--- config.mk ---
export PLATFORM = asap7
export DESIGN_NAME = seg_to_hex_decode_de1soc_flat
export DESIGN_NICKNAME = d
export VERILOG_FILES = /design/src/rtl/seg_to_hex_decode_de1soc_pkg.sv /design/src/rtl/seg_to_hex_decode_de1soc_if.sv /design/src/rtl/seg_to_hex_decode_de1soc_filter.sv /design/src/rtl/seg_to_hex_decode_de1soc.sv /design/src/flat_wrapper.sv
export SDC_FILE = /design/constraint.sdc
export NUM_CORES = 1
export LEC_CHECK = 0
export ABC_AREA = 1
export BUFFER_PORTS_ARGS = -buffer_cell BUFx2_ASAP7_75t_R
export CAP_MARGIN = 15
export CORE_ASPECT_RATIO = 1.25
export CORE_MARGIN = 1
export CORE_UTILIZATION = 40
export CORNER = TC
export CTS_CLUSTER_DIAMETER = 15
export DETAILED_ROUTE_END_ITERATION = 12
export GPL_TIMING_DRIVEN = 0
export PLACE_DENSITY_LB_ADDON = 0.2
export SYNTH_ARGS = -nofsm -noshare
export SYNTH_HDL_FRONTEND = slang
export SYNTH_SLANG_ARGS = --single-unit
--- constraint.sdc ---
# times in ps, capacitances in fF
create_clock -name clk_i -period 380 [get_ports clk_i]
set_input_delay 76 -clock clk_i [delete_from_list [all_inputs] [get_ports clk_i]]
set_output_delay 76 -clock clk_i [all_outputs]
set_load 3 [all_outputs]
--- src/rtl/seg_to_hex_decode_de1soc_pkg.sv ---
// rtl/seg_to_hex_decode_de1soc_pkg.sv - glyph constants, types and decode helper for the display monitor
package seg_decode_pkg;

    // Active-high glyph patterns, bit 0 = seg a ... bit 6 = seg g
    localparam logic [6:0] SEG_0     = 7'h3F;
    localparam logic [6:0] SEG_1     = 7'h06;
    localparam logic [6:0] SEG_2     = 7'h5B;
    localparam logic [6:0] SEG_3     = 7'h4F;
    localparam logic [6:0] SEG_4     = 7'h66;
    localparam logic [6:0] SEG_5     = 7'h6D;
    localparam logic [6:0] SEG_6     = 7'h7D;
    localparam logic [6:0] SEG_7     = 7'h07;
    localparam logic [6:0] SEG_8     = 7'h7F;
    localparam logic [6:0] SEG_9     = 7'h6F;
    localparam logic [6:0] SEG_A     = 7'h77;
    localparam logic [6:0] SEG_B     = 7'h7C;
    localparam logic [6:0] SEG_C     = 7'h39;
    localparam logic [6:0] SEG_D     = 7'h5E;
    localparam logic [6:0] SEG_E     = 7'h79;
    localparam logic [6:0] SEG_F     = 7'h71;
    localparam logic [6:0] SEG_BLANK = 7'h00;

    typedef enum logic {IDLE = 1'b0, PEND = 1'b1} mon_state_t;

    typedef struct packed {
        logic [3:0] nibble;
        logic       valid;
        logic       blank;
    } digit_dec_t;

    // Aliased glyphs (O, S, ...) resolve to their hex meaning; anything unrecognised is all-zero
    function automatic digit_dec_t decode_glyph(input logic [6:0] p);
        digit_dec_t d;
        d = '{nibble: 4'h0, valid: 1'b0, blank: 1'b0};
        case (p)
            SEG_0:     begin d.nibble = 4'h0; d.valid = 1'b1; end
            SEG_1:     begin d.nibble = 4'h1; d.valid = 1'b1; end
            SEG_2:     begin d.nibble = 4'h2; d.valid = 1'b1; end
            SEG_3:     begin d.nibble = 4'h3; d.valid = 1'b1; end
            SEG_4:     begin d.nibble = 4'h4; d.valid = 1'b1; end
            SEG_5:     begin d.nibble = 4'h5; d.valid = 1'b1; end
            SEG_6:     begin d.nibble = 4'h6; d.valid = 1'b1; end
            SEG_7:     begin d.nibble = 4'h7; d.valid = 1'b1; end
            SEG_8:     begin d.nibble = 4'h8; d.valid = 1'b1; end
            SEG_9:     begin d.nibble = 4'h9; d.valid = 1'b1; end
            SEG_A:     begin d.nibble = 4'hA; d.valid = 1'b1; end
            SEG_B:     begin d.nibble = 4'hB; d.valid = 1'b1; end
            SEG_C:     begin d.nibble = 4'hC; d.valid = 1'b1; end
            SEG_D:     begin d.nibble = 4'hD; d.valid = 1'b1; end
            SEG_E:     begin d.nibble = 4'hE; d.valid = 1'b1; end
            SEG_F:     begin d.nibble = 4'hF; d.valid = 1'b1; end
            SEG_BLANK: d.blank = 1'b1;
            default:   d = '{nibble: 4'h0, valid: 1'b0, blank: 1'b0};
        endcase
        return d;
    endfunction

endpackage

--- src/rtl/seg_to_hex_decode_de1soc_if.sv ---
// rtl/seg_to_hex_decode_de1soc_if.sv - decoded frame output bus with valid/ready handshake
interface seg_to_hex_decode_de1soc_if #(
    parameter int NUM_DIGITS = 6
);
    logic [NUM_DIGITS*4-1:0] hex_value_o;
    logic [NUM_DIGITS-1:0]   digit_valid_o;
    logic [NUM_DIGITS-1:0]   digit_blank_o;
    logic                    frame_valid_o;
    logic                    frame_ready_i;

    modport master (
        output hex_value_o,
        output digit_valid_o,
        output digit_blank_o,
        output frame_valid_o,
        input  frame_ready_i
    );

    modport slave (
        input  hex_value_o,
        input  digit_valid_o,
        input  digit_blank_o,
        input  frame_valid_o,
        output frame_ready_i
    );
endinterface

--- src/rtl/seg_to_hex_decode_de1soc_filter.sv ---
// rtl/seg_to_hex_decode_de1soc_filter.sv - per-digit glitch filter and glyph decode
module seg_digit_filter
    import seg_decode_pkg::*;
#(
    parameter int STABLE_CYCLES = 4
) (
    input  logic       clk_i,
    input  logic       rst_n_i,
    input  logic [6:0] seg,
    output logic       stable,
    output logic [6:0] seg_q,
    output digit_dec_t dec
);
    localparam logic [7:0] CNT_MAX = 8'(STABLE_CYCLES - 1);

    logic [7:0] cnt;

    // Sample the slice every edge; count consecutive repeats, saturating at the stability threshold
    always_ff @(posedge clk_i or negedge rst_n_i) begin
        if (!rst_n_i) begin
            seg_q <= '1;
            cnt   <= '0;
        end else begin
            seg_q <= seg;
            if (seg == seg_q) begin
                if (cnt != CNT_MAX) cnt <= cnt + 8'd1;
            end else begin
                cnt <= '0;
            end
        end
    end

    assign stable = (cnt == CNT_MAX);
    assign dec    = decode_glyph(~seg_q);
endmodule

--- src/rtl/seg_to_hex_decode_de1soc.sv ---
// rtl/seg_to_hex_decode_de1soc.sv - 7-segment bus monitor emitting one decoded frame per stable change
module seg_to_hex_decode_de1soc
    import seg_decode_pkg::*;
#(
    parameter int NUM_DIGITS    = 6,
    parameter int STABLE_CYCLES = 4
) (
    input  logic                    clk_i,
    input  logic                    rst_n_i,
    input  logic [NUM_DIGITS*7-1:0] segment_i,
    seg_to_hex_decode_de1soc_if.master mon
);
    logic [NUM_DIGITS-1:0]   stable_vec;
    logic [NUM_DIGITS*7-1:0] seg_q_vec;
    digit_dec_t              dec_arr [NUM_DIGITS];
    logic [NUM_DIGITS*4-1:0] nibble_vec;
    logic [NUM_DIGITS-1:0]   valid_vec;
    logic [NUM_DIGITS-1:0]   blank_vec;

    logic [NUM_DIGITS*7-1:0] last_q;
    logic                    first_q;
    mon_state_t              state_q;
    mon_state_t              state_d;
    logic                    new_frame;
    logic                    commit;

    for (genvar k = 0; k < NUM_DIGITS; k++) begin : g_digit
        seg_digit_filter #(
            .STABLE_CYCLES (STABLE_CYCLES)
        ) u_filter (
            .clk_i   (clk_i),
            .rst_n_i (rst_n_i),
            .seg     (segment_i[7*k +: 7]),
            .stable  (stable_vec[k]),
            .seg_q   (seg_q_vec[7*k +: 7]),
            .dec     (dec_arr[k])
        );
    end

    // Flatten per-digit decode results into frame-wide vectors
    always_comb begin
        nibble_vec = '0;
        valid_vec  = '0;
        blank_vec  = '0;
        for (int k = 0; k < NUM_DIGITS; k++) begin
            nibble_vec[4*k +: 4] = dec_arr[k].nibble;
            valid_vec[k]         = dec_arr[k].valid;
            blank_vec[k]         = dec_arr[k].blank;
        end
    end

    // A frame is worth reporting once everything has settled and it is new (or the first one)
    assign new_frame = (&stable_vec) && (first_q || (seg_q_vec != last_q));

    // State register
    always_ff @(posedge clk_i or negedge rst_n_i) begin
        if (!rst_n_i) state_q <= IDLE;
        else          state_q <= state_d;
    end

    // Next-state: wait for a new stable frame, then hold it until the consumer takes it
    always_comb begin
        state_d = state_q;
        case (state_q)
            IDLE:    if (new_frame)         state_d = PEND;
            PEND:    if (mon.frame_ready_i) state_d = IDLE;
            default: state_d = IDLE;
        endcase
    end

    // Outputs: commit strobe in IDLE, valid while a frame is pending
    always_comb begin
        commit            = (state_q == IDLE) && new_frame;
        mon.frame_valid_o = (state_q == PEND);
    end

    // Frame registers and change-detection snapshot, loaded only on commit
    always_ff @(posedge clk_i or negedge rst_n_i) begin
        if (!rst_n_i) begin
            mon.hex_value_o   <= '0;
            mon.digit_valid_o <= '0;
            mon.digit_blank_o <= '0;
            last_q            <= '0;
            first_q           <= 1'b1;
        end else if (commit) begin
            mon.hex_value_o   <= nibble_vec;
            mon.digit_valid_o <= valid_vec;
            mon.digit_blank_o <= blank_vec;
            last_q            <= seg_q_vec;
            first_q           <= 1'b0;
        end
    end
endmodule

--- src/flat_wrapper.sv ---
// flat-port wrapper written by rule: the top's interface ports become plain ports
module seg_to_hex_decode_de1soc_flat import seg_decode_pkg::*;
#(
    parameter int NUM_DIGITS    = 6,
    parameter int STABLE_CYCLES = 4
)
  (clk_i, rst_n_i, segment_i, mon_hex_value_o, mon_digit_valid_o, mon_digit_blank_o, mon_frame_valid_o, mon_frame_ready_i);
  seg_to_hex_decode_de1soc_if #(.NUM_DIGITS(NUM_DIGITS)) mon_i ();
  input  logic clk_i;
  input  logic rst_n_i;
  input  logic [NUM_DIGITS*7-1:0] segment_i;
  output wire logic [$bits(mon_i.hex_value_o)-1:0] mon_hex_value_o;
  output wire logic [$bits(mon_i.digit_valid_o)-1:0] mon_digit_valid_o;
  output wire logic [$bits(mon_i.digit_blank_o)-1:0] mon_digit_blank_o;
  output wire logic [$bits(mon_i.frame_valid_o)-1:0] mon_frame_valid_o;
  input wire logic [$bits(mon_i.frame_ready_i)-1:0] mon_frame_ready_i;
  assign mon_hex_value_o = mon_i.hex_value_o;
  assign mon_digit_valid_o = mon_i.digit_valid_o;
  assign mon_digit_blank_o = mon_i.digit_blank_o;
  assign mon_frame_valid_o = mon_i.frame_valid_o;
  assign mon_i.frame_ready_i = mon_frame_ready_i;
  seg_to_hex_decode_de1soc #(.NUM_DIGITS(NUM_DIGITS), .STABLE_CYCLES(STABLE_CYCLES)) u_core (.clk_i(clk_i), .rst_n_i(rst_n_i), .segment_i(segment_i), .mon(mon_i));
endmodule
---- After elaboration in Yosys (flattened, before gate mapping) ----
Index checks and enable logic that the tools add are counted.
storage, ports and cells
  register bits ........................... 170
operators by class
  add/subtract/negate cells ............... 6
  eq/ne operators ......................... 121
  multiplexer cells ....................... 27
  bitwise gates (word level) .............. 7
  reduce and logical (&&, ||, !) cells .... 10
operator list
  cell                                                              number
  7-bit == test (second input constant)                             72
  5-bit one-hot mux with 16 select lines                            6
  8-bit 2-to-1 mux                                                  12
  7-bit by 3-bit == test with 1-bit output (second input constant)  12
  7-bit by 6-bit == test with 1-bit output (second input constant)  12
  8-bit by 1-bit adder with 8-bit output (second input constant)    6
  8-bit by 2-bit == test with 1-bit output (second input constant)  6
  8-bit by 2-bit != test with 1-bit output (second input constant)  6
  7-bit == test                                                     6
  7-bit logical NOT                                                 6
  42-bit != test                                                    1
  7-bit NOT                                                         6
  2-bit by 1-bit != test with 1-bit output (second input constant)  6
  1-bit 2-to-1 mux                                                  8
  6-bit AND reduction                                               1
  1-bit logical AND                                                 2
  1-bit one-hot mux with 2 select lines                             1
  1-bit logical OR                                                  1
  1-bit NOT                                                         1

---- Depth between registers and ports, before layout ----
Gate-level depths: netlist of run 1.
  word-level depth ........................ 5
  mapped depth ............................ 12
  gate-level depth less buffers ........... 11

---- Hierarchy ----
A second synthesis of run 1 with hierarchy kept.
second synthesis, totals
  cell total of the unflattened synthesis .. 1361
  area total of the unflattened synthesis .. 184.831 um^2
modules (own cells, without submodules)
  module                    times used  cells an instance  area an instance (um^2)  seq. area each (um^2)
  seg_digit_filter          6           142                19.114                   5.686
  seg_to_hex_decode_de1soc  1           509                70.144                   30.326

---- Worst setup path after synthesis of run 1 ----
Ideal clock, no wire load.
  path kind ............................... flip-flop to flip-flop
  from .................................... register u_core.g_digit[0].u_filter.seg_q[0]
  to ...................................... register u_core.last_q[37]
  arrival ................................. 300.6 ps
  required time ........................... 357.7 ps
  slack ................................... 57.1 ps
  stages on the path, launching flop included .. 13
  buffers on the path ..................... 3
  path through ............................ DFFASRHQNx1 -> BUFx3 -> INVx1 -> AOI21x1 -> NAND2x1 -> NOR2x1 -> NAND2x1 -> NOR2x1 -> NAND3x1 -> BUFx3 -> BUFx3 -> AOI21x1 -> NOR2x1
on the way
  word-level cells in the longest chain between the ends .. 4
RTL lines
  what                    line                                   source
  from (decl)             seg_to_hex_decode_de1soc_filter.sv:11  output logic [6:0] seg_q,
  from (signal assigned)  seg_to_hex_decode_de1soc_filter.sv:24  seg_q <= seg;
  42-bit != test          seg_to_hex_decode_de1soc.sv:53         assign new_frame = (&stable_vec) && (first_q || (seg_q_vec != last_q));
  1-bit logical OR        seg_to_hex_decode_de1soc.sv:53
  1-bit logical AND       seg_to_hex_decode_de1soc.sv:53
  1-bit logical AND       seg_to_hex_decode_de1soc.sv:73         commit = (state_q == IDLE) && new_frame;
  to (signal assigned)    seg_to_hex_decode_de1soc.sv:89         last_q <= seg_q_vec;
  to (decl)               seg_to_hex_decode_de1soc.sv:20         logic [NUM_DIGITS*7-1:0] last_q;
No other way between the ends.
A chain may end at the register's enable or synchronous reset.

---- Worst setup path after layout of run 1 ----
  from .................................... register u_core.g_digit[3].u_filter.seg_q[5]
  to ...................................... register u_core.last_q[25]
on the way
  word-level cells in the longest chain between the ends .. 4
RTL lines
  what                    line
  from (decl)             seg_to_hex_decode_de1soc_filter.sv:11
  from (signal assigned)  seg_to_hex_decode_de1soc_filter.sv:24
  42-bit != test          seg_to_hex_decode_de1soc.sv:53
  1-bit logical OR        seg_to_hex_decode_de1soc.sv:53
  1-bit logical AND       seg_to_hex_decode_de1soc.sv:53
  1-bit logical AND       seg_to_hex_decode_de1soc.sv:73
No other way between the ends.

==> results of run 1 <==
-- layout make-up --
class	instances	area [sq um]	area share, %
inverters	192	8.40	4.36
repair buffers	125	9.89	5.13
plain buffers	51	4.01	2.08
well taps	166	4.84	2.51
flip-flops and latches	170	64.4	33.5
tie cells	170	7.44	3.86
clock inverters	9	0.773	0.401
clock buffers	23	6.08	3.16
multi-input cells	840	86.6	45.0
-- worst max-delay path by stage --
stage | to | cells past startpoint | slack (ps)
after floorplan | u_core.last_q[37]$_DFFE_PN0P_ | 12 | 57
after global placement | u_core.g_digit[4].u_filter.seg_q[2]$_DFF_PN1_ | 1 | -206
after detailed placement | u_core.last_q[40]$_DFFE_PN0P_ | 11 | 8
after CTS | u_core.mon.hex_value_o[19]$_DFFE_PN0P_ | 11 | 3
after global routing | u_core.last_q[30]$_DFFE_PN0P_ | 11 | -1
final | u_core.last_q[25]$_DFFE_PN0P_ | 11 | 16
-- cells by family after synthesis --
| kind of cell | synth area share [%] |
|---|---|
| AOI/OAI and AO/OA | 11.0 |
| xor gates and xnor gates | 8.15 |
| buffers and inverters | 7.52 |
| DFF | 39.4 |
| other | 0.0268 |
| and+or+nand+nor | 33.9 |
-- worst register-to-register path, stage by stage (launching register included) --
cell and delay, ps:
DFFASRHQNx1_ASAP7_75t_R 54, BUFx2_ASAP7_75t_R 32, XNOR2x2_ASAP7_75t_R 41, NAND2x1_ASAP7_75t_R 14
NOR2x1_ASAP7_75t_R 15, NAND2x1_ASAP7_75t_R 19, NOR2x1_ASAP7_75t_R 20, NAND3x1_ASAP7_75t_R 37
BUFx4f_ASAP7_75t_R 37, BUFx3_ASAP7_75t_R 40, AOI21x1_ASAP7_75t_R 17, NOR2x1_ASAP7_75t_R 14
-- state kept, by name, summed over array words and instances (netlist names) --
register / cells
u_core.mon.hex_value_o: 24
u_core.mon.frame_valid_o: 1
u_core.mon.digit_blank_o: 6
u_core.first_q: 1
u_core.mon.digit_valid_o: 6
u_core.last_q: 42
u_core.g_digit.u_filter.cnt: 48
u_core.g_digit.u_filter.seg_q: 42
-- timing repair --
| action | 4_1_cts | 5_1_grt |
|---|---|---|
| endpoints found under the hold margin | 42 | 0 |
| setup buffers | 0 | 0 |
| endpoints found under the setup margin | 0 | 26 |
| hold buffers | 42 | 0 |
| resized for setup | 0 | 6 |
-- layout by cell type (no fill, tap or decap), types with 3 or more instances in the layout --
cell type and n:
DFFASRHQNx1_ASAP7_75t_R 170, BUFx3_ASAP7_75t_R 14, AND4x1_ASAP7_75t_R 12, OR4x1_ASAP7_75t_R 14, AOI211x1_ASAP7_75t_R 5, AO21x1_ASAP7_75t_R 4
BUFx16f_ASAP7_75t_R 16, AND3x1_ASAP7_75t_R 50, BUFx8_ASAP7_75t_R 3, AND5x1_ASAP7_75t_R 6, XNOR2x2_ASAP7_75t_R 61, OAI21x1_ASAP7_75t_R 17
BUFx2_ASAP7_75t_R 160, OR2x2_ASAP7_75t_R 8, AND2x2_ASAP7_75t_R 33, TIEHIx1_ASAP7_75t_R 170, NAND2x1_ASAP7_75t_R 150, INVx4_ASAP7_75t_R 3
NOR2x1_ASAP7_75t_R 276, INVx1_ASAP7_75t_R 192, OA211x2_ASAP7_75t_R 6, AOI21x1_ASAP7_75t_R 99, AOI22x1_ASAP7_75t_R 4, NOR3x1_ASAP7_75t_R 3
OR3x1_ASAP7_75t_R 28, XOR2x2_ASAP7_75t_R 22, OA21x2_ASAP7_75t_R 15, NAND3x1_ASAP7_75t_R 24, INVx3_ASAP7_75t_R 4
-- report_power, final --
group	leakage (nW)	total, mW	internal [mW]	switching (mW)
sequential	25.5	0.331	0.324	0.00626
combinational	109	0.143	0.0594	0.0839
clock	10.3	0.572	0.344	0.227
-- per-stage QoR --
stage	hold slack, ps	instances	worst slack (ps)	util (%)
2_1_floorplan	49.3	1423	57.1	-
3_3_place_gp	65.0	1670	-206	44.9
3_5_place_dp	66.1	1672	8.08	45.1
4_1_cts	1.13	1746	3.13	47.6
5_1_grt	1.60	1746	-1.49	47.6
6_report	3.12	1746	16.1	47.6
-- per-layer routing --
metal,wire [um],share of wire (%),GRT usage [%],up-vias
M1,-,-,-,4331
M2,1260,41,18.2,6016
M3,1600,52,16.5,375
M4,169,5.5,1.64,50
M5,58,1.9,2.10,0
M6,0,0,0,0
M7,0,0,0,-
==> run summary, run 1 <==
By area the synthesized netlist is led by DFFASRHQNx1_ASAP7_75t_R (39%), NOR2x1_ASAP7_75t_R (15%), NAND2x1_ASAP7_75t_R (8.0%). The final critical-path required period is approximately 360 ps. The netlist area before placement came out at around 160 sq um. The clock latency on the worst-skew pair is about 85 ps.

The die area is just under 500 sq um. The power density over the cells came out at 5430 nW/um^2. The data required time of the critical path is between 400 and 500 ps.

In this run, distinct cell masters in the synthesized netlist total 27. The gate count after technology mapping is between 1000 and 1500. The via count of the first global-routing pass came out at 10451.

The proportion of synthesized flip-flops having asynchronous set or reset is 100%. The first-pass GRT wire length came out at around 5 mm. The post-route setup TNS came out at 0 ps. Yosys instantiated no cell more often than NOR2x1_ASAP7_75t_R. The starting density of the core is between 40% and 50%. The register bit count reported by yosys came out at 170.

After synthesis, the mean cell area works out to about 0.13 sq um. The number of vias per cell after detailed routing came out at approximately 6.2. After the first detailed-routing iteration, the DRC count stood at 220. The slowest stage of the critical path belongs to the cell DFFASRHQNx1_ASAP7_75t_R. TritonCTS built the clock tree. The highest achievable clock rate came out at about 2700 MHz.

The worst register-to-register path ends at u_core.last_q[25]$_DFFE_PN0P_. In this run the tightest slew margin relative to its limit is between 50 and 60%. The most numerous cell type found on the critical path is NOR2x1_ASAP7_75t_R. The flow ran to the end, and the final reports show no timing, DRC or antenna violations.

After floorplanning, the core was divided into slightly above 80 placement rows. The highest net fanout along the worst path is 10. For this run, the slowest stage of the critical path takes 54 ps. The top cell type's share of synthesized area came out at between 30% and 40%. In this run the cell area measured after placement is 182 sq um. The remaining antenna violation count after routing came out at 0.

The floorplan die height came out at approximately 25 um. The fraction of layout cells with a size suffix above 1 is between 20 and 25%. The warning count from the yosys run is 1. The total wire length after detailed routing is between 3 and 4 mm. VDD sags by at most 3700 uV. The area added between synthesis and finish is 17.8%. The final-report hold violation count came to 0.

The global placer's final weighted congestion came out at 0.534. Grouping stages by cell kind, the critical path spends the most delay in simple AND/OR/NAND/NOR gates. The number of sinks driven by the clock tree came out at 170. The number of antenna repair diodes came out at 0.

The tightest min-delay check is of the in2async type. By startpoint and endpoint, the worst setup path is classified as reg2reg. The critical path starts at u_core.g_digit[3].u_filter.seg_q[5]$_DFF_PN1_. The startpoint of the most critical register-to-register path is u_core.g_digit[3].u_filter.seg_q[5]$_DFF_PN1_. After layout, the design draws a total of 1.05 mW. The buffering stage count on the worst path with inverters included came out at 3. After synthesis, flip-flops and latches occupy between 30% and 40% of the total area.

The die width came out at 20.1 um. The total track usage came out at 7.89%. Clock tree synthesis inserted a total of 17 buffers. The H-tree depth is 4. The half-perimeter wire length after detailed placement is about 2.3 mm. The via count is 10772. The aggregate global routing overflow came out at 0. The clock edge transition at the registers on the reported setup and hold paths is roughly 14 ps. The cell type with the largest total area after synthesis is DFFASRHQNx1_ASAP7_75t_R. In the synthesized netlist, the cells that appear most often are NOR2x1_ASAP7_75t_R (276), INVx1_ASAP7_75t_R (192), DFFASRHQNx1_ASAP7_75t_R (170). The quantity of I/O buffers inserted on ports came out at 81. The clock root buffer is BUFx8_ASAP7_75t_R. The remaining routing DRC violations is 0. In the final design database the tool counted ~1600 nets. The worst setup path is launched from a flip-flop.

Traced cell by cell, the critical path runs through BUFx2, XNOR2x2, NAND2x1, NOR2x1, NAND2x1, NOR2x1, NAND3x1, BUFx4f, BUFx3, AOI21x1, NOR2x1. The analysis attributes to cell leakage a power of roughly 150 nW. The slew at the pin with the worst max-slew slack came out at ~150 ps. In the synthesized netlist the dominant register cell turns out to be DFFASRHQNx1_ASAP7_75t_R.

The maximum count of clock buffers along a single path came out at 2. Counting cells, the worst reg-to-reg path comes to 11. Setup repair after global routing could not meet its margin everywhere.

The number of max-slew violations in the final report is 0. The worst setup path is captured at a flip-flop. Before antenna repair, the detailed router went through 4 iterations.

The floorplan step defined a core boundary enclosing between 400 and 500 sq um. The post-route cell area is around 190 sq um. The setup slack of the most critical reg-to-reg path is between 15 and 20 ps. Max-cap violations in this run came to 0. The top-level I/O count is 82.

The final cycle utilization of the critical path came out at a little over nine tenths. The final setup violation count came out at 0. The mean routed wirelength per cell is 1.77 um. On the final layout, the worst clock skew is around 11 ps. The largest net degree at the start of global routing is between 60 and 70. The fill cell instance count of the final layout is roughly 2100.

The data arrival time of the worst path came out at 421 ps.
(Power assumes the default switching activity.)
==> run 2: changes to the inputs <==
--- a/config.mk
+++ b/config.mk
@@ -12,6 +12,7 @@
 export CORE_MARGIN = 1
 export CORE_UTILIZATION = 40
 export CORNER = TC
+export CTS_BUF_LIST = BUFx4_ASAP7_75t_R BUFx8_ASAP7_75t_R BUFx16f_ASAP7_75t_R
 export CTS_CLUSTER_DIAMETER = 15
 export DETAILED_ROUTE_END_ITERATION = 12
 export GPL_TIMING_DRIVEN = 0
==> run 2 against run 1 <==
Highest routed layer unchanged. Final cell count did not move. Combinational power barely moved. Die area unchanged. Worst setup slack lost 1.3 ps. Routed wire length is essentially flat. Clock power down 0.9%. Critical endpoint unchanged. First-iteration DRC count decreased by 13%. Final area is essentially flat. Global-route usage about the same. Fmax down 0.36%. Hold slack better by 0.76 ps.
==> run summary, run 2 (synthesis results as in run 1) <==
The number of setup buffers added after CTS is 0 (unchanged). The number of antenna repair diodes was 0 (unchanged). The final critical-path required period is 365 ps (+1.33 ps). The first-pass GRT wire length came out at 5.07 mm (about the same). The area added between synthesis and finish came out at 17.8% (about the same).

The die width is 20.1 um (unchanged). The slew at the pin with the worst max-slew slack is 142 ps (-3.81 ps). The via count of the first global-routing pass came out at 10446 (-0.048%). The highest net fanout along the worst path came out at 10 (unchanged). The highest achievable clock rate is 2740 MHz (-0.36%).

The total M4 wirelength after detailed routing was 170 um (+0.59%). The mean routed wirelength per cell came out at 1.77 um (about the same). The post-route cell area is 192 sq um (about the same). The clock edge transition at the registers on the reported setup and hold paths came to 14 ps (about the same). The H-tree depth came out at 4 (unchanged). The clock root buffer is BUFx8_ASAP7_75t_R. The critical path endpoint category is a flip-flop. The largest registers in the layout are u_core.g_digit.u_filter.cnt x48, u_core.g_digit.u_filter.seg_q x42, u_core.last_q x42. The remaining antenna violation count after routing is 0 (unchanged). The clock skew is 11.0 ps (+0.0532 ps).

The via count came to 10768 (-0.037%). The top cell types in the final layout, fill and taps aside, are NOR2x1_ASAP7_75t_R (276), INVx1_ASAP7_75t_R (192), DFFASRHQNx1_ASAP7_75t_R (170), TIEHIx1_ASAP7_75t_R (170), BUFx2_ASAP7_75t_R (157). The portion of total power attributed to the clock network came out at 54.5% (-0.2 points). The worst IR drop on VDD came to 3710 uV (+0.21%). The number of placement rows came out at 83 (unchanged). The flip-flop count of the largest register after layout came to 48 (unchanged). The area of the core region came to 404 sq um (unchanged). The critical path goes through BUFx2, XNOR2x2, NAND2x1, NOR2x1, NAND2x1, NOR2x1, NAND3x1, BUFx4f, BUFx3, AOI21x1, NOR2x1.

The post-route setup TNS is 0 ps (unchanged). The standby leakage power came out at 145 nW (about the same). The instance area at placement is 182 sq um (unchanged).

The starting density of the core was 40.4% (unchanged). The maximum count of clock buffers along a single path was 2 (unchanged). The half-perimeter wire length after detailed placement is 2.34 mm (unchanged). The global placer's final weighted congestion is 0.534 (unchanged). The internal power component was 0.724 mW (-0.58%).

Signal routing reaches up to M5. The data required time of the critical path came out at 437 ps (about the same). The total wire length after detailed routing came out at 3.09 mm (about the same).

The number of DRC markers in iteration 0 is 192 (-13%). The data arrival time of the worst path was 423 ps (about the same). The number of vias per cell after detailed routing was 6.17 (about the same).

The worst hold margin is 3.88 ps (+0.762 ps). The floorplan die height is 24.6 um (unchanged). The largest net degree at the start of global routing is 67 (unchanged).

The logic gate share of total power came out at 13.8% (about the same). The reported net switching power is 0.318 mW (about the same). The fraction of layout cells with a size suffix above 1 came out at 22.4% (unchanged). The number of sinks driven by the clock tree came out at 170 (unchanged). The critical path's top delay family is simple AND/OR/NAND/NOR gates. The worst slew slack as a fraction of its limit is 55.7% (+1.2 points). The clock latency on the worst-skew pair is 85 ps (about the same). The flow ran to the end, and the final reports show no timing, DRC or antenna violations. The min-delay analysis places its worst path in the category in2async. The worst setup path is launched from a flip-flop. The quantity of I/O buffers inserted on ports was 81 (unchanged). Counting stages on the worst path, the most repeated cell is NOR2x1_ASAP7_75t_R.

The total routed wire length on the M2 layer came to 1.26 mm (about the same). The register bank with the most flops is u_core.g_digit.u_filter.cnt. The final cycle utilization of the critical path is 96.1% (+0.35 points).

The number of max-slew violations in the final report was 0 (unchanged). The fraction of power spent switching nets is 30.5% (+0.11 points). The total track usage came out at 7.88% (about the same). The remaining routing DRC violations came to 0 (unchanged). The clock tree from TritonCTS is done. The number of optimization iterations in the first detailed-route pass was 3 (-1). The top-level I/O count came out at 82 (unchanged). Setup repair after global routing could not meet its margin everywhere. The aggregate global routing overflow is 0 (unchanged). The utilization after layout came out at 47.6% (about the same). The die area is 494 sq um (unchanged).

By startpoint and endpoint, the worst setup path is classified as reg2reg. The power density over the cells came out at 5410 nW/um^2 (-0.39%). The stage delay of the slowest cell on the critical path came out at 54 ps (about the same). The TritonCTS buffer count came to 17 (unchanged). The part of the power in registers is 31.8% (+0.2 points). The power after layout came to 1.04 mW (-0.42%).

The library cell contributing the largest single delay on the critical path is DFFASRHQNx1_ASAP7_75t_R. The library cell used most frequently in the layout, excluding fill and tap cells, is NOR2x1_ASAP7_75t_R. The final-report hold violation count came out at 0 (unchanged). The final setup violation count is 0 (unchanged). The M3 wire length is 1.60 mm (unchanged).

The max-capacitance violation count was 0 (unchanged). The net count of the finished layout came out at 1612 (unchanged). The buffering stage count on the worst path with inverters included is 3 (unchanged).
==> run 2: power by group through the flow <==
stage / combinational [mW] / sequential, mW / clock (mW)
CTS: 0.144 / 0.331 / 0.578
floorplan: 0.102 / 0.336 / 0
finish: 0.143 / 0.331 / 0.567
global placement: 0.132 / 0.338 / 0
detailed placement: 0.136 / 0.338 / 0
global route: 0.152 / 0.331 / 0.595
==> run 2: layout make-up <==
cell class	count	area, sq um
plain buffers	51	4.01
clock buffers	22	5.96
clock inverters	10	0.831
fillers	2151	212
inverters	192	8.40
multi-input cells	840	86.6
flip-flops and latches	170	64.4
well taps	166	4.84
tie cells	170	7.44
repair buffers	125	9.89
==> run 2: metal layers <==
layer | global-route usage, % | vias to the layer above
M1 | - | 4331
M2 | 18.2 | 6010
M3 | 16.5 | 377
M4 | 1.64 | 50
M5 | 2.10 | 0
M6 | 0 | 0
M7 | 0 | -
==> run 2: stage by stage <==
stage | worst slack [ps] | instances
floorplan | 57.1 | 1423
global placement | -206 | 1670
detailed placement | 8.08 | 1672
CTS | 3.14 | 1746
global route | -1.49 | 1746
finish | 14.8 | 1746
==> run 2: timing repair <==
item / 4_1_cts / 5_1_grt
setup endpoints to repair: 0 / 26
endpoints found under the hold margin: 42 / 0
hold buffers: 42 / 0
resized for setup: 0 / 6
==> run 2: worst paths after layout <==
path,to,depth (start not counted),slack (ps),start
min in group clk_i,u_core.mon.frame_valid_o$_DFF_PN0_,2,6,mon_frame_ready_i
max in group asynchronous,u_core.g_digit[5].u_filter.seg_q[1]$_DFF_PN1_,2,216,rst_n_i
setup reg to reg,u_core.last_q[25]$_DFFE_PN0P_,11,15,u_core.g_digit[3].u_filter.seg_q[5]$_DFF_PN1_
hold / removal,u_core.mon.hex_value_o[10]$_DFFE_PN0P_,1,4,rst_n_i
hold reg to reg,u_core.g_digit[5].u_filter.cnt[1]$_DFFE_PN0P_,1,65,u_core.g_digit[5].u_filter.cnt[0]$_DFFE_PN0P_
setup / recovery,u_core.last_q[25]$_DFFE_PN0P_,11,15,u_core.g_digit[3].u_filter.seg_q[5]$_DFF_PN1_
==> run 3: changes to the inputs <==
--- a/config.mk
+++ b/config.mk
@@ -8,7 +8,6 @@
 export ABC_AREA = 1
 export BUFFER_PORTS_ARGS = -buffer_cell BUFx2_ASAP7_75t_R
 export CAP_MARGIN = 15
-export CORE_ASPECT_RATIO = 1.25
 export CORE_MARGIN = 1
 export CORE_UTILIZATION = 40
 export CORNER = TC
==> run 3 against run 2 <==
Die area shrank 0.10%. Sequential power about the same. Via count rose by 4.4%. Combinational power is 13% higher. Hold slack improved by 11 ps. Routed wire length rose by 3.9%. Global-route usage rose by 0.41 points. Critical endpoint is now u_core.last_q[34]$_DFFE_PN0P_.
==> run summary, run 3 (synthesis results as in run 1) <==
The number of antenna repair diodes is 0 (unchanged). The final setup violation count came out at 0 (unchanged). The remaining antenna violation count after routing is 0 (unchanged). The number of standard cells in the layout, taps in and fillers out is 1822 (+4.4%). The library cell contributing the largest single delay on the critical path is DFFASRHQNx1_ASAP7_75t_R. The largest registers in the layout are u_core.g_digit.u_filter.cnt x48, u_core.g_digit.u_filter.seg_q x42, u_core.last_q x42. The number of vias per cell after detailed routing is 6.17 (about the same). The part of the power in registers came out at 30.5% (-1.3 points).

The post-route cell area is 200 sq um (+4.2%). The worst setup path is captured at a flip-flop. The power density over the cells came out at 5380 nW/um^2 (-0.50%). The remaining routing DRC violations was 0 (unchanged).

The die area is 493 sq um (-0.10%). The area added between synthesis and finish is 22.7%. The number of placed instances, taps included was 1655 (-1.0%). The quantity of I/O buffers inserted on ports came out at 81 (unchanged). Among the stages of the critical path, the cell type that occurs most often is NOR2x1_ASAP7_75t_R. The worst IR drop on VDD is 3300 uV (-11%). The half-perimeter wire length after detailed placement came to 2.34 mm (about the same). The TritonCTS buffer count came out at 17 (unchanged). The largest net degree at the start of global routing is 59 (-12%). The data arrival time of the worst path came out at 460 ps (+38 ps).

The slew at the pin with the worst max-slew slack came out at 120 ps (-21.5 ps). The number of max-slew violations in the final report came out at 0 (unchanged). In the layout the commonest cells are NOR2x1_ASAP7_75t_R (276), BUFx2_ASAP7_75t_R (248), INVx1_ASAP7_75t_R (192). The portion of total power attributed to the clock network came out at 54.6% (about the same).

The standby leakage power is 152 nW (+5.0%). The via count came out at 11241 (+4.4%). The net count of the finished layout was 1706 (+5.8%).

The clock latency on the worst-skew pair was 114 ps (+29 ps). The fill cell instance count of the final layout is 2147 (-0.19%). The reported net switching power is 0.357 mW (+13%). In this run the clock root is driven by a BUFx4_ASAP7_75t_R. The instance area at placement came out at 182 sq um (about the same). The number of placement rows came to 74 (-11%). The utilization after layout came out at 49.8% (+2.2 points).

Setup repair after global routing could not meet its margin everywhere. The fraction of power spent switching nets came to 33.1% (+2.6 points). The area of the core region is 402 sq um (-0.43%). The number of sinks driven by the clock tree was 170 (unchanged). The number of optimization iterations in the first detailed-route pass came out at 4 (+1). The aggregate global routing overflow is 0 (unchanged). The maximum count of clock buffers along a single path is 2 (unchanged). The die width was 22.2 um (+11%). The setup slack of the most critical reg-to-reg path is 10 ps (-5 ps). The flow ran to the end, and the final reports show no timing, DRC or antenna violations. The worst slew slack as a fraction of its limit is 62.4% (+6.7 points). The logic gate share of total power is 14.9% (+1.1 points). The clock tree from TritonCTS is done.

The first-pass GRT wire length came out at 5.19 mm (+2.4%). The global placer's final weighted congestion is 0.564 (+5.6%). The stage delay of the slowest cell on the critical path is 55 ps (about the same). The final-report hold violation count is 0 (unchanged). The number of DRC markers in iteration 0 came out at 172 (-10%).

Traced cell by cell, the critical path runs through BUFx2, XNOR2x2, NAND2x1, NOR2x1, NAND2x1, NOR2x1, NAND3x1, BUFx3, BUFx4f, AOI21x1, NOR2x1. The floorplan die height was 22.2 um (-9.7%). The leading cell type in the layout, fill and taps excluded is NOR2x1_ASAP7_75t_R. The max-capacitance violation count is 0 (unchanged). The critical path's top delay family is simple AND/OR/NAND/NOR gates. The starting density of the core came to 40.6% (+0.18 points).

The flip-flop count of the largest register after layout is 48 (unchanged). The internal power component is 0.722 mW (-0.24%). The top-level I/O count is 82 (unchanged). The mean routed wirelength per cell came to 1.76 um (-0.47%). The via count of the first global-routing pass came out at 10742 (+2.8%). In this run the worst hold path is classified as in2async. The worst setup path is launched from a flip-flop.

The final critical-path required period was 370 ps (+4.75 ps). The highest net fanout along the worst path came out at 10 (unchanged). Counting flops per register, the top entry is u_core.g_digit.u_filter.cnt.

The clock edge transition at the registers on the reported setup and hold paths is 18 ps (+4 ps). The highest achievable clock rate came out at 2700 MHz (-1.3%). The total track usage is 8.30% (+0.41 points). The fraction of layout cells with a size suffix above 1 is 26.8% (+4.4 points). The buffering stage count on the worst path with inverters included is 3 (unchanged). The final cycle utilization of the critical path is 97.3% (+1.3 points).

The data required time of the critical path came to 470 ps (+33 ps). The clock skew is 8.71 ps (-2.27 ps). The worst hold margin came out at 14.7 ps (+10.8 ps). The H-tree depth is 4 (unchanged). The worst setup path is of the reg2reg kind. The total wire length after detailed routing came out at 3.20 mm (+3.9%).
-- run 3: changes by cell type in the layout (fill, tap and decap cells not counted), sizes merged --
cell,before,now
CKINVDC,0,6
INV,202,201
BUF,198,287
-- run 3: timing repair --
item                                    4_1_cts  5_1_grt
setup buffers                                 0        3
hold buffers                                132        0
gates resized for setup                       0        5
endpoints found under the setup margin        0       46
endpoints found under the hold margin        65        0
-- run 3: layer usage --
metal  routed length [um]  global-route usage (%)  part of all wire (%)
M7                      0                       0                     0
M6                      0                       0                     0
M5                     68                    2.13                   2.1
M4                    205                    2.32                   6.4
M3                   1570                    16.5                    49
M2                   1360                    19.7                    42
-- run 3: tightest hold or removal path: stages --
cell and delay (ps):
BUFx2_ASAP7_75t_R 13, BUFx2_ASAP7_75t_R 16, BUFx5_ASAP7_75t_R 23, BUFx24_ASAP7_75t_R 28
-- run 3: layout make-up --
type                            instances  area (sq um)  area share (%)
Buffer                                 51          3.99            1.99
Clock buffer                           17          5.23            2.61
Clock inverter                         15          2.87            1.43
Inverter                              192          8.40            4.19
Multi-Input combinational cell        840          86.6            43.2
Sequential cell                       170          64.4            32.1
Tap cell                              148          4.32            2.15
Tie cell                              170          7.44            3.71
Timing Repair Buffer                  219          17.1            8.55
-- run 3: final timing paths --
| check | to | start | cells after the start |
|---|---|---|---|
| max in group asynchronous | u_core.g_digit[3].u_filter.seg_q[5]$_DFF_PN1_ | rst_n_i | 5 |
| setup / recovery | u_core.last_q[34]$_DFFE_PN0P_ | u_core.g_digit[3].u_filter.seg_q[5]$_DFF_PN1_ | 11 |
| setup reg to reg | u_core.last_q[34]$_DFFE_PN0P_ | u_core.g_digit[3].u_filter.seg_q[5]$_DFF_PN1_ | 11 |
| hold / removal | u_core.g_digit[5].u_filter.cnt[0]$_DFFE_PN0P_ | rst_n_i | 4 |
| hold reg to reg | u_core.g_digit[1].u_filter.cnt[1]$_DFFE_PN0P_ | u_core.g_digit[1].u_filter.cnt[1]$_DFFE_PN0P_ | 1 |
| min in group clk_i | u_core.g_digit[1].u_filter.seg_q[4]$_DFF_PN1_ | segment_i[11] | 4 |
-- run 3: power groups by stage --
stage / Sequential [mW] / Clock (mW) / Combinational (mW)
6_report: 0.330 / 0.589 / 0.161
4_1_cts: 0.330 / 0.600 / 0.160
2_1_floorplan: 0.336 / 0 / 0.102
3_3_place_gp: 0.338 / 0 / 0.132
3_5_place_dp: 0.338 / 0 / 0.137
5_1_grt: 0.330 / 0.620 / 0.170
-- run 3: per-stage QoR --
| stage | power (mW) | setup slack, ps | TNS [ps] |
|---|---|---|---|
| 5_1_grt | 1.12 | -5.14 | -73.8 |
| 3_5_place_dp | 0.475 | 9.94 | 0 |
| 4_1_cts | 1.09 | 6.68 | 0 |
| 2_1_floorplan | 0.439 | 57.1 | 0 |
| 3_3_place_gp | 0.470 | -206 | -13094 |
| 6_report | 1.08 | 10.1 | 0 |
